### src/rtl/block_or_pipe.sv
// -----------------------------------------------------------------------------
// block_or_pipe
//
// Purpose:
//   CH independent channels. Each channel computes the bitwise OR of two W-bit
//   operands. The results travel through a DEPTH-stage registered pipeline.
//   Flow control is valid/ready on both sides, and stage readiness is
//   bubble-collapsing. A per-channel enable (ce) selects which channels of
//   stage 0 are updated when a sample is accepted. Channels that are not
//   enabled keep the value last loaded into stage 0.
//
// Configuration:
//   BLOCK_OR_PIPE_STICKY_EN
//     Undefined (default): plain OR. The clr port is ignored.
//     Defined: stage 0 accumulates. On accept, each channel becomes
//     acc | a | b when ce=1, or acc when ce=0. acc is the previous stage-0
//     content, or zero when clr=1. When clr=1 and nothing is accepted,
//     stage-0 data is zeroed and its valid bit is left untouched.
//
// Parameters:
//   CH     number of channels (>=1)
//   W      operand/result width per channel (>=1)
//   DEPTH  pipeline stages (>=1)
//
// Ports:
//   c          clock, rising edge
//   rn         asynchronous active-low reset
//   in_valid   producer has a sample
//   in_ready   block accepts a sample this cycle (combinational from out_ready)
//   a, b       operands, channel i at bits [i*W +: W]
//   ce         per-channel update enable, sampled with the accepted sample
//   clr        accumulator clear (sticky build only)
//   out_valid  last stage holds a sample
//   out_ready  consumer accepts
//   o          data of the last stage, same packing as a/b
// -----------------------------------------------------------------------------
module block_or_pipe #(
   parameter int CH    = 2,
   parameter int W     = 1,
   parameter int DEPTH = 1
) (
   input  logic            c,
   input  logic            rn,
   input  logic            in_valid,
   output logic            in_ready,
   input  logic [CH*W-1:0] a,
   input  logic [CH*W-1:0] b,
   input  logic [CH-1:0]   ce,
   input  logic            clr,
   output logic            out_valid,
   input  logic            out_ready,
   output logic [CH*W-1:0] o
);

   logic [DEPTH-1:0] v;
   logic [CH*W-1:0]  d [DEPTH];
   logic [DEPTH-1:0] rdy;
   logic             accept;
   logic [CH*W-1:0]  d0_next;

   // Readiness ripples back from the consumer. An empty stage can always
   // take new data, so bubbles collapse instead of stalling the producer.
   always_comb begin
      // NOTE: every variable driven in always_comb gets a default first.
      // Otherwise a path that misses an assignment would infer a latch.
      rdy            = '0;
      rdy[DEPTH-1]   = !v[DEPTH-1] | out_ready;
      for (int k = DEPTH - 2; k >= 0; k--) begin
         rdy[k] = !v[k] | rdy[k+1];
      end
   end

   assign in_ready  = rdy[0];
   assign accept    = in_valid & rdy[0];
   assign out_valid = v[DEPTH-1];
   assign o         = d[DEPTH-1];

   // Next content of stage-0 data. When nothing is loaded, stage-0 data keeps
   // its old value, even after its sample has moved on. A later ce=0 channel
   // reuses that value.
`ifdef BLOCK_OR_PIPE_STICKY_EN
   always_comb begin
      d0_next = d[0];
      // clr takes priority over old content, both with and without an accept.
      if (clr) begin
         d0_next = '0;
      end
      if (accept) begin
         for (int i = 0; i < CH; i++) begin
            if (ce[i]) begin
               d0_next[i*W +: W] = d0_next[i*W +: W] | a[i*W +: W] | b[i*W +: W];
            end
         end
      end
   end
`else
   logic unused_clr;
   assign unused_clr = clr;

   always_comb begin
      d0_next = d[0];
      if (accept) begin
         for (int i = 0; i < CH; i++) begin
            if (ce[i]) begin
               d0_next[i*W +: W] = a[i*W +: W] | b[i*W +: W];
            end
         end
      end
   end
`endif

   // Pipeline registers. Stage 0 is filled from the producer. Stage k>0 takes
   // stage k-1 whenever it is ready, so a full pipe with out_ready=1 shifts by
   // one and accepts one sample at the same edge.
   always_ff @(posedge c or negedge rn) begin
      if (!rn) begin
         v <= '0;
         // NOTE: the data array is reset too, not only the valid bits,
         // because o must read zero straight out of reset.
         for (int k = 0; k < DEPTH; k++) begin
            d[k] <= '0;
         end
      end else begin
         // NOTE: sequential state uses non-blocking assignment. Every stage
         // then samples its predecessor's pre-edge value, whatever the
         // statement order.
         v[0] <= accept | (v[0] & !rdy[0]);
         d[0] <= d0_next;
         for (int k = 1; k < DEPTH; k++) begin
            if (rdy[k]) begin
               v[k] <= v[k-1];
               d[k] <= d[k-1];
            end
         end
      end
   end

endmodule
### config.mk
export PLATFORM = ihp-sg13g2
export DESIGN_NAME = block_or_pipe
export DESIGN_NICKNAME = d
export VERILOG_FILES = /design/src/rtl/block_or_pipe.sv
export SDC_FILE = /design/constraint.sdc
export NUM_CORES = 1
export LEC_CHECK = 0
export BUFFER_PORTS_ARGS = -buffer_cell sg13g2_buf_2
export CORE_AREA = 18 18 81 84
export CTS_BUF_LIST = sg13g2_buf_4
export DETAILED_ROUTE_END_ITERATION = 10
export DIE_AREA = 0 0 99 102
export PLACE_DENSITY = 0.34
export SYNTH_ARGS = -nofsm -noshare
export SYNTH_HDL_FRONTEND = slang
export SYNTH_SLANG_ARGS = --single-unit
### constraint.sdc
create_clock -name c -period 0.8 [get_ports c]
set_input_delay 0.16 -clock c [delete_from_list [all_inputs] [get_ports c]]
set_output_delay 0.16 -clock c [all_outputs]
set_load 0.01 [all_outputs]
==> After elaboration in Yosys (flattened, before gate mapping) <==
Cells that the tools add are included.
{ "totals": {"ff_bits": 3, "out_inout_bits": 4, "word_cells": 13} }
{ "op_classes": {"bitwise_logic": 6, "reduce_logical": 4} }
{ "ops": {"columns": ["cell", "count"], "rows": [
  ["$or 1x1->1", 4],
  ["$reduce_and 2->1", 2],
  ["$and 1x1->1", 2],
  ["$logic_not 1->1", 2]
]} }

==> Logic depth before layout (Yosys ltp) <==
Gate-level depths: netlist of run 1.
{ "depth": {"word_depth": 5, "ltp_mapped": 3, "depth_no_buf": 3} }

==> Least setup slack after synthesis of run 1 <==
OpenSTA, ideal clock, no wires.
{ "synth_path": {"path_kind": "reg-to-reg", "from": "reg v (netlist: out_valid)", "to": "reg d, in the netlist o[0]", "arrival_ns": 0.498, "path_slack_ns": 0.181, "path_stages_with_launch": 4, "path_buffers": 0, "synth_period_minus_slack_ns": 0.619, "path_cell_list": "dfrbpq_1 -> nand2b_2 -> nand3_1 -> mux2_1"} }
{ "synth_via": {"elab_chain_len": 4} }
{ "synth_lines": {"columns": ["element", "line_no", "rtl"], "rows": [
  ["start, declared", "55", "logic [DEPTH-1:0] v;"],
  ["start signal, assigned by index", "131", "v[k] <= v[k-1];"],
  ["$logic_not 1->1", "67", "rdy[DEPTH-1] = !v[DEPTH-1] | out_ready;"],
  ["$or 1x1->1", "67", null],
  ["net in_ready", "45", "output logic in_ready,"],
  ["$and 1x1->1", "74", "assign accept = in_valid & rdy[0];"],
  ["$reduce_and 2->1 (no source line)", null, null],
  ["end signal, assigned by index", "132", "d[k] <= d[k-1];"],
  ["end, declared", "56", "logic [CH*W-1:0] d [DEPTH];"]
]} }
The timed path passes the listed nets, and every way through them passes these cells.
A chain may end at the register's enable or synchronous reset.

==> Worst setup path in the final report of run 1 <==
{ "layout_path": {"from": "reg v (netlist: out_valid)", "to": "out in_ready"} }
{ "layout_via": {"elab_chain_len": 2} }
{ "layout_lines": {"columns": ["element", "line_no"], "rows": [
  ["$logic_not 1->1", "67"],
  ["$or 1x1->1", "67"],
  ["end, declared", "45"]
]} }
No other way between the ends.

==> impl_metrics.csv, run 1 <==
group,metric,value,unit
clock_network,clkTransAtPathRegs,0.03,ns
route,drc,0,
worst_setup_path,reg2reg_from,"out_valid",
layout,drive_gt1_frac,0.607,
worst_setup_path,crit_chain,"nand2b_2 -> buf_2",
status,status,"completed",
sta,slew_headroom,0.971,
synth,netlist-cell-type-count,6,
sta,hold_viol,0,
worst_setup_path,timing.setup.critical_path_class,"flop to primary output",
placement,dp_hpwl,650,um
sta,fin_worst_skew,0.000661,ns
sta,setup_ws,0.112,ns
route,routed_wl,761,um
sta,grt_setup_unrepaired,"no",
route,detail_route.wl_per_cell,27.2,um
clock_network,cts_sinks,3,
worst_setup_path,r2r_slack,0.19,ns
worst_setup_path,crit_required,0.64,ns
die,dieArea,10100,sq um
worst_setup_path,max_stage_delay,0.19,ns
clock_network,cts_buffers,3,
synth,yosysSeqAreaShare,0.604,
die,io_pins,15,
clock_network,cts_max_level,1,
clock_network,cts_buffer_depth,2,
sta,finalSetupTns,0,ns
die,die_x,99,um
die,row_count,17,
synth,syn_area,243,sq um
layout,final_nets,40,
route,top_layer_used,"Metal4",
clock_network,hold_buffers,0,
worst_setup_path,cp_slowest_cell,"dfrbpq_1",
route,firstDrtPassIters,2,
layout,multi_input_area,96.2,sq um
route,drt_iter0_drc,13,
layout,regArea,147,sq um
route,num_vias,134,
synth,yosys_warnings,1,
placement,io_buffers,13,
die,coreArea,4010,sq um
sta,fanout_violations,0,
clock_network,ctsResizeCount,0,
layout,fill_cells,313,
placement,gp_congestion,0.508,
layout,n_antenna_cell,0,
clock_network,clockRootBuffer,"buf_4",
synth,avgSynthCellArea,22.1,sq um
die,taps,0,
pwr,peakVddDrop,0.00294,V
run,cap_violations,0,
global_route,grt_max_degree,5,
pwr,powerDensity,1170,nW/um^2
worst_setup_path,startpoint_type,"flop",
route,wl_metal2,153,um
layout,syn_to_final_growth,68.7,%
pwr,p_leak,225,nW
worst_setup_path,critical_path.max_fanout,4,
route,dr_wl_metal3,606,um
worst_setup_path,r2r_cells,3,
hold_path,hold_path.class,"primary input to asynchronous set/reset pin",
global_route,grt_pass1_vias,171,
sta,finalSetupViolations,0,
worst_setup_path,timing.critical_path.to_type,"primary output",
sta,tightest_slew,0.0724,ns
worst_setup_path,worst_ep_arrival_time,0.53,ns
sta,fin_crit_sh,0.860,
clock_network,worst_skew_pair.late_latency,0.15,ns
route,antenna_left,0,
global_route,grt_usage,0.0125,
route,metal4_length,1,um
global_route,grt_pass1_wl,1.09,mm
global_route,antenna_found_initial,0,
synth,ys_ff_latch,3,
sta,fin_crit,0.688,ns
die,die_y,102,um
sta,slew_violations,0,
worst_setup_path,timing.rr.end,"o[0]",
clock_network,cts_tree,"built",
sta,max_freq,1450,MHz
synth,syn_inst,11,
clock_network,postCtsSetupBuffers,0,
die,start_util,0.0606,
placement,dp_slack,0.109,ns
global_route,gr-total-overflow,0,
synth,synth_fp_nets,22,
route,viasPerCell,4.79,
[where the power goes]
group	internal, mW	switching (mW)
Combinational	0.0368	0.0234
Clock	0.140	0.0517
Sequential	0.219	0.00692
[logic make-up (layout without fill, tap and decap cells)]
family / count (synthesis) / count (layout) / share of synthesized area
buffers and inverters: 0 / 17 / 0
flip-flops: 3 / 3 / 0.604
AND/OR/NAND/NOR: 6 / 6 / 0.246
multiplexers: 2 / 2 / 0.149
[layer usage]
| layer | GRT usage | vias to the layer above |
|---|---|---|
| Metal5 | 0 | - |
| Metal4 | 0 | 0 |
| Metal3 | 0.0316 | 2 |
| Metal2 | 0.0165 | 58 |
| Metal1 | - | 74 |
[flip-flops by register name, indices dropped and copies added, names as in the netlist]
| register | flops |
|---|---|
| o | 2 |
| out_valid | 1 |
[placed cells by master, fill, tap and decap left out]
cell and n:
buf_2 13, inv_1 1, dfrbpq_1 3, or2_1 2, mux2_1 2, nand2b_2 1
nand2b_1 1, buf_4 3, nand3_1 2
[critical path, delay by kind of cell, from the launching register on]
family	cells	cell delay (ns)
flops	1	0.19
buf+inv	1	0.10
simple gates	1	0.08
[synthesized netlist by cell type]
cell type,instances,area (sq um)
nand2b_2,1,14.5
or2_1,2,18.1
dfrbpq_1,3,147
mux2_1,2,36.3
nand3_1,2,18.1
nand2b_1,1,9.07
[how the worst max path moves through the flow]
| stage | startpoint | slack, ns | cells after the start | to |
|---|---|---|---|---|
| finish | out_valid | 0.11 | 2 | in_ready |
| global route | out_valid | 0.05 | 2 | in_ready |
| CTS | out_valid | 0.11 | 2 | in_ready |
| detailed placement | out_ready | 0.11 | 4 | o[0] |
| global placement | out_ready | 0.11 | 4 | o[0] |
| floorplan | out_valid | 0.18 | 3 | o[0] |
[final cells by class]
cell class	count	area share
Clock buffer	3	0.106
Clock inverter	1	0.0133
Multi-Input combinational cell	8	0.235
Sequential cell	3	0.358
Timing Repair Buffer	13	0.288
[per-stage QoR]
stage	instances	power, mW	util	area, sq um	hold WS [ns]
6_report	28	0.478	0.102	410	0.187
5_1_grt	28	0.508	0.102	410	0.181
4_1_cts	28	0.484	0.102	410	0.181
3_5_place_dp	24	0.289	0.0900	361	0.321
3_3_place_gp	24	0.289	0.0900	361	0.323
2_1_floorplan	11	0.250	-	243	0.257
Note: power is estimated with default switching activity, not from simulation.
==> run 2: changes to the inputs <==
Settings changed: CELL_PAD_IN_SITES_DETAIL_PLACEMENT set to 2, CELL_PAD_IN_SITES_GLOBAL_PLACEMENT set to 2, PLACE_DENSITY 0.34 to 0.43, RECOVER_POWER set to 100.
==> impl_metrics.csv, run 2 (synthesis gave the netlist of run 1 again) <==
group,metric,value,unit
status,status,"completed",
route,antenna_left,0,
pwr,seqPwrFrac,0.478,
route,drt_iter0_drc,5,
sta,grt_setup_unrepaired,"no",
worst_setup_path,worst_ep_arrival_time,0.52,ns
sta,max_freq,1480,MHz
layout,instances_no_fill,28,
worst_setup_path,startpoint_type,"flop",
sta,tightest_slew,0.0794,ns
clock_network,clkTransAtPathRegs,0.03,ns
global_route,grt_usage,0.0128,
clock_network,worst_skew_pair.late_latency,0.15,ns
worst_setup_path,critical_path.max_fanout,4,
pwr,power.total,472,uW
route,detail_route.wl_per_cell,27.9,um
worst_setup_path,crit_cells,2,
die,dieArea,10100,sq um
pwr,p_comb_frac,0.116,
clock_network,cts_buffer_depth,2,
pwr,powerDensity,1180,nW/um^2
worst_setup_path,crit_required,0.64,ns
clock_network,cts_sinks,3,
hold_path,hold_path.class,"primary input to flop",
run,cap_violations,0,
clock_network,postCtsSetupBuffers,0,
worst_setup_path,endpoint,"in_ready",
die,start_util,0.0606,
worst_setup_path,timing.critical_path.to_type,"primary output",
placement,placed_cell_area,361,sq um
worst_setup_path,timing.rr.end,"o[1]",
clock_network,clockRootBuffer,"buf_4",
sta,fin_worst_skew,0.000147,ns
sta,hold_viol,0,
layout,fill_cells,317,
die,taps,0,
sta,slew_headroom,0.968,
pwr,p_leak,225,nW
layout,largest_reg_flops,2,
worst_setup_path,r2r_slack,0.20,ns
die,coreArea,4010,sq um
worst_setup_path,r2r_cells,3,
layout,final_nets,40,
global_route,gr-total-overflow,0,
route,firstDrtPassIters,2,
die,die_x,99,um
global_route,grt_pass1_wl,1.12,mm
sta,fanout_violations,0,
clock_network,ctsResizeCount,0,
route,num_vias,132,
pwr,switching_share,0.172,
clock_network,cts_tree,"built",
sta,fin_crit,0.677,ns
pwr,peakVddDrop,0.000812,V
route,metal4_length,0,um
global_route,grt_pass1_vias,158,
layout,final_common_cell,"buf_2",
worst_setup_path,cp_slowest_cell,"dfrbpq_1",
sta,finalSetupTns,0,ns
pwr,p_int,391,uW
sta,slew_violations,0,
worst_setup_path,max_stage_delay,0.19,ns
worst_setup_path,crit_buf_inv,1,
die,row_count,17,
pwr,p_switching,81.2,uW
route,routed_wl,781,um
clock_network,hold_buffers,0,
worst_setup_path,timing.setup.critical_path_class,"flop to primary output",
global_route,antenna_found_initial,0,
placement,dp_slack,0.110,ns
pwr,clkPwrFrac,0.406,
sta,fin_crit_sh,0.846,
worst_setup_path,crit_chain,"nand2b_2 -> buf_1",
placement,placed_cells,24,
layout,drive_gt1_frac,0.429,
layout,final_cell_mix,"buf_2 (8), buf_1 (5), buf_4 (3), dfrbpq_1 (3)",
worst_setup_path,reg2reg_from,"out_valid",
route,wl_metal2,171,um
route,dr_wl_metal3,610,um
layout,n_antenna_cell,0,
global_route,grt_max_degree,5,
die,die_y,102,um
clock_network,cts_buffers,3,
route,viasPerCell,4.71,
clock_network,cts_max_level,1,
layout,syn_to_final_growth,64.9,%
sta,finalSetupViolations,0,
layout,fin_area,401,sq um
placement,gp_congestion,0.517,
die,io_pins,15,
worst_setup_path,crit_start,"out_valid",
placement,io_buffers,13,
sta,setup_ws,0.123,ns
worst_setup_path,crit_family,"flip-flops",
route,drc,0,
run 2: cell types whose count changed in the layout (fill, tap and decap cells not counted):
cell   previous run  this run
buf_2            13         8
buf_1             0         5
run 2: final cells by class:
type | instances | area, sq um | area share
flip-flops and latches | 3 | 147 | 0.367
repair buffers | 13 | 109 | 0.271
multi-input cells | 8 | 96.2 | 0.240
clock buffers | 3 | 43.5 | 0.109
clock inverters | 1 | 5.44 | 0.0136
run 2: how the worst min path moves through the flow:
stage / from / endpoint / slack [ns] / cells after the start
after floorplan: rn / o[0] / 0.26 / 0
after global placement: o[1] / o[1] / 0.32 / 1
after detailed placement: o[0] / o[0] / 0.32 / 1
after CTS: in_valid / out_valid / 0.18 / 2
after global routing: in_valid / out_valid / 0.18 / 2
final: in_valid / out_valid / 0.18 / 2
run 2: power by group through the flow:
stage	combinational [mW]	clock, mW	sequential [mW]
final	0.0549	0.191	0.226
after global placement	0.0609	0	0.228
after detailed placement	0.0610	0	0.228
after CTS	0.0612	0.198	0.227
after floorplan	0.0192	0	0.230
after global routing	0.0595	0.216	0.228
run 2: layer usage:
layer,vias to the layer above,part of all wire,GRT usage
Metal2,59,0.22,0.0179
Metal1,73,-,-
Metal5,-,0,0
Metal3,0,0.78,0.0316
Metal4,0,0,0
run 2: through the flow:
stage / hold slack, ns / util
3_5_place_dp: 0.319 / 0.0900
5_1_grt: 0.184 / 0.100
3_3_place_gp: 0.321 / 0.0900
4_1_cts: 0.177 / 0.102
6_report: 0.180 / 0.100
2_1_floorplan: 0.257 / -
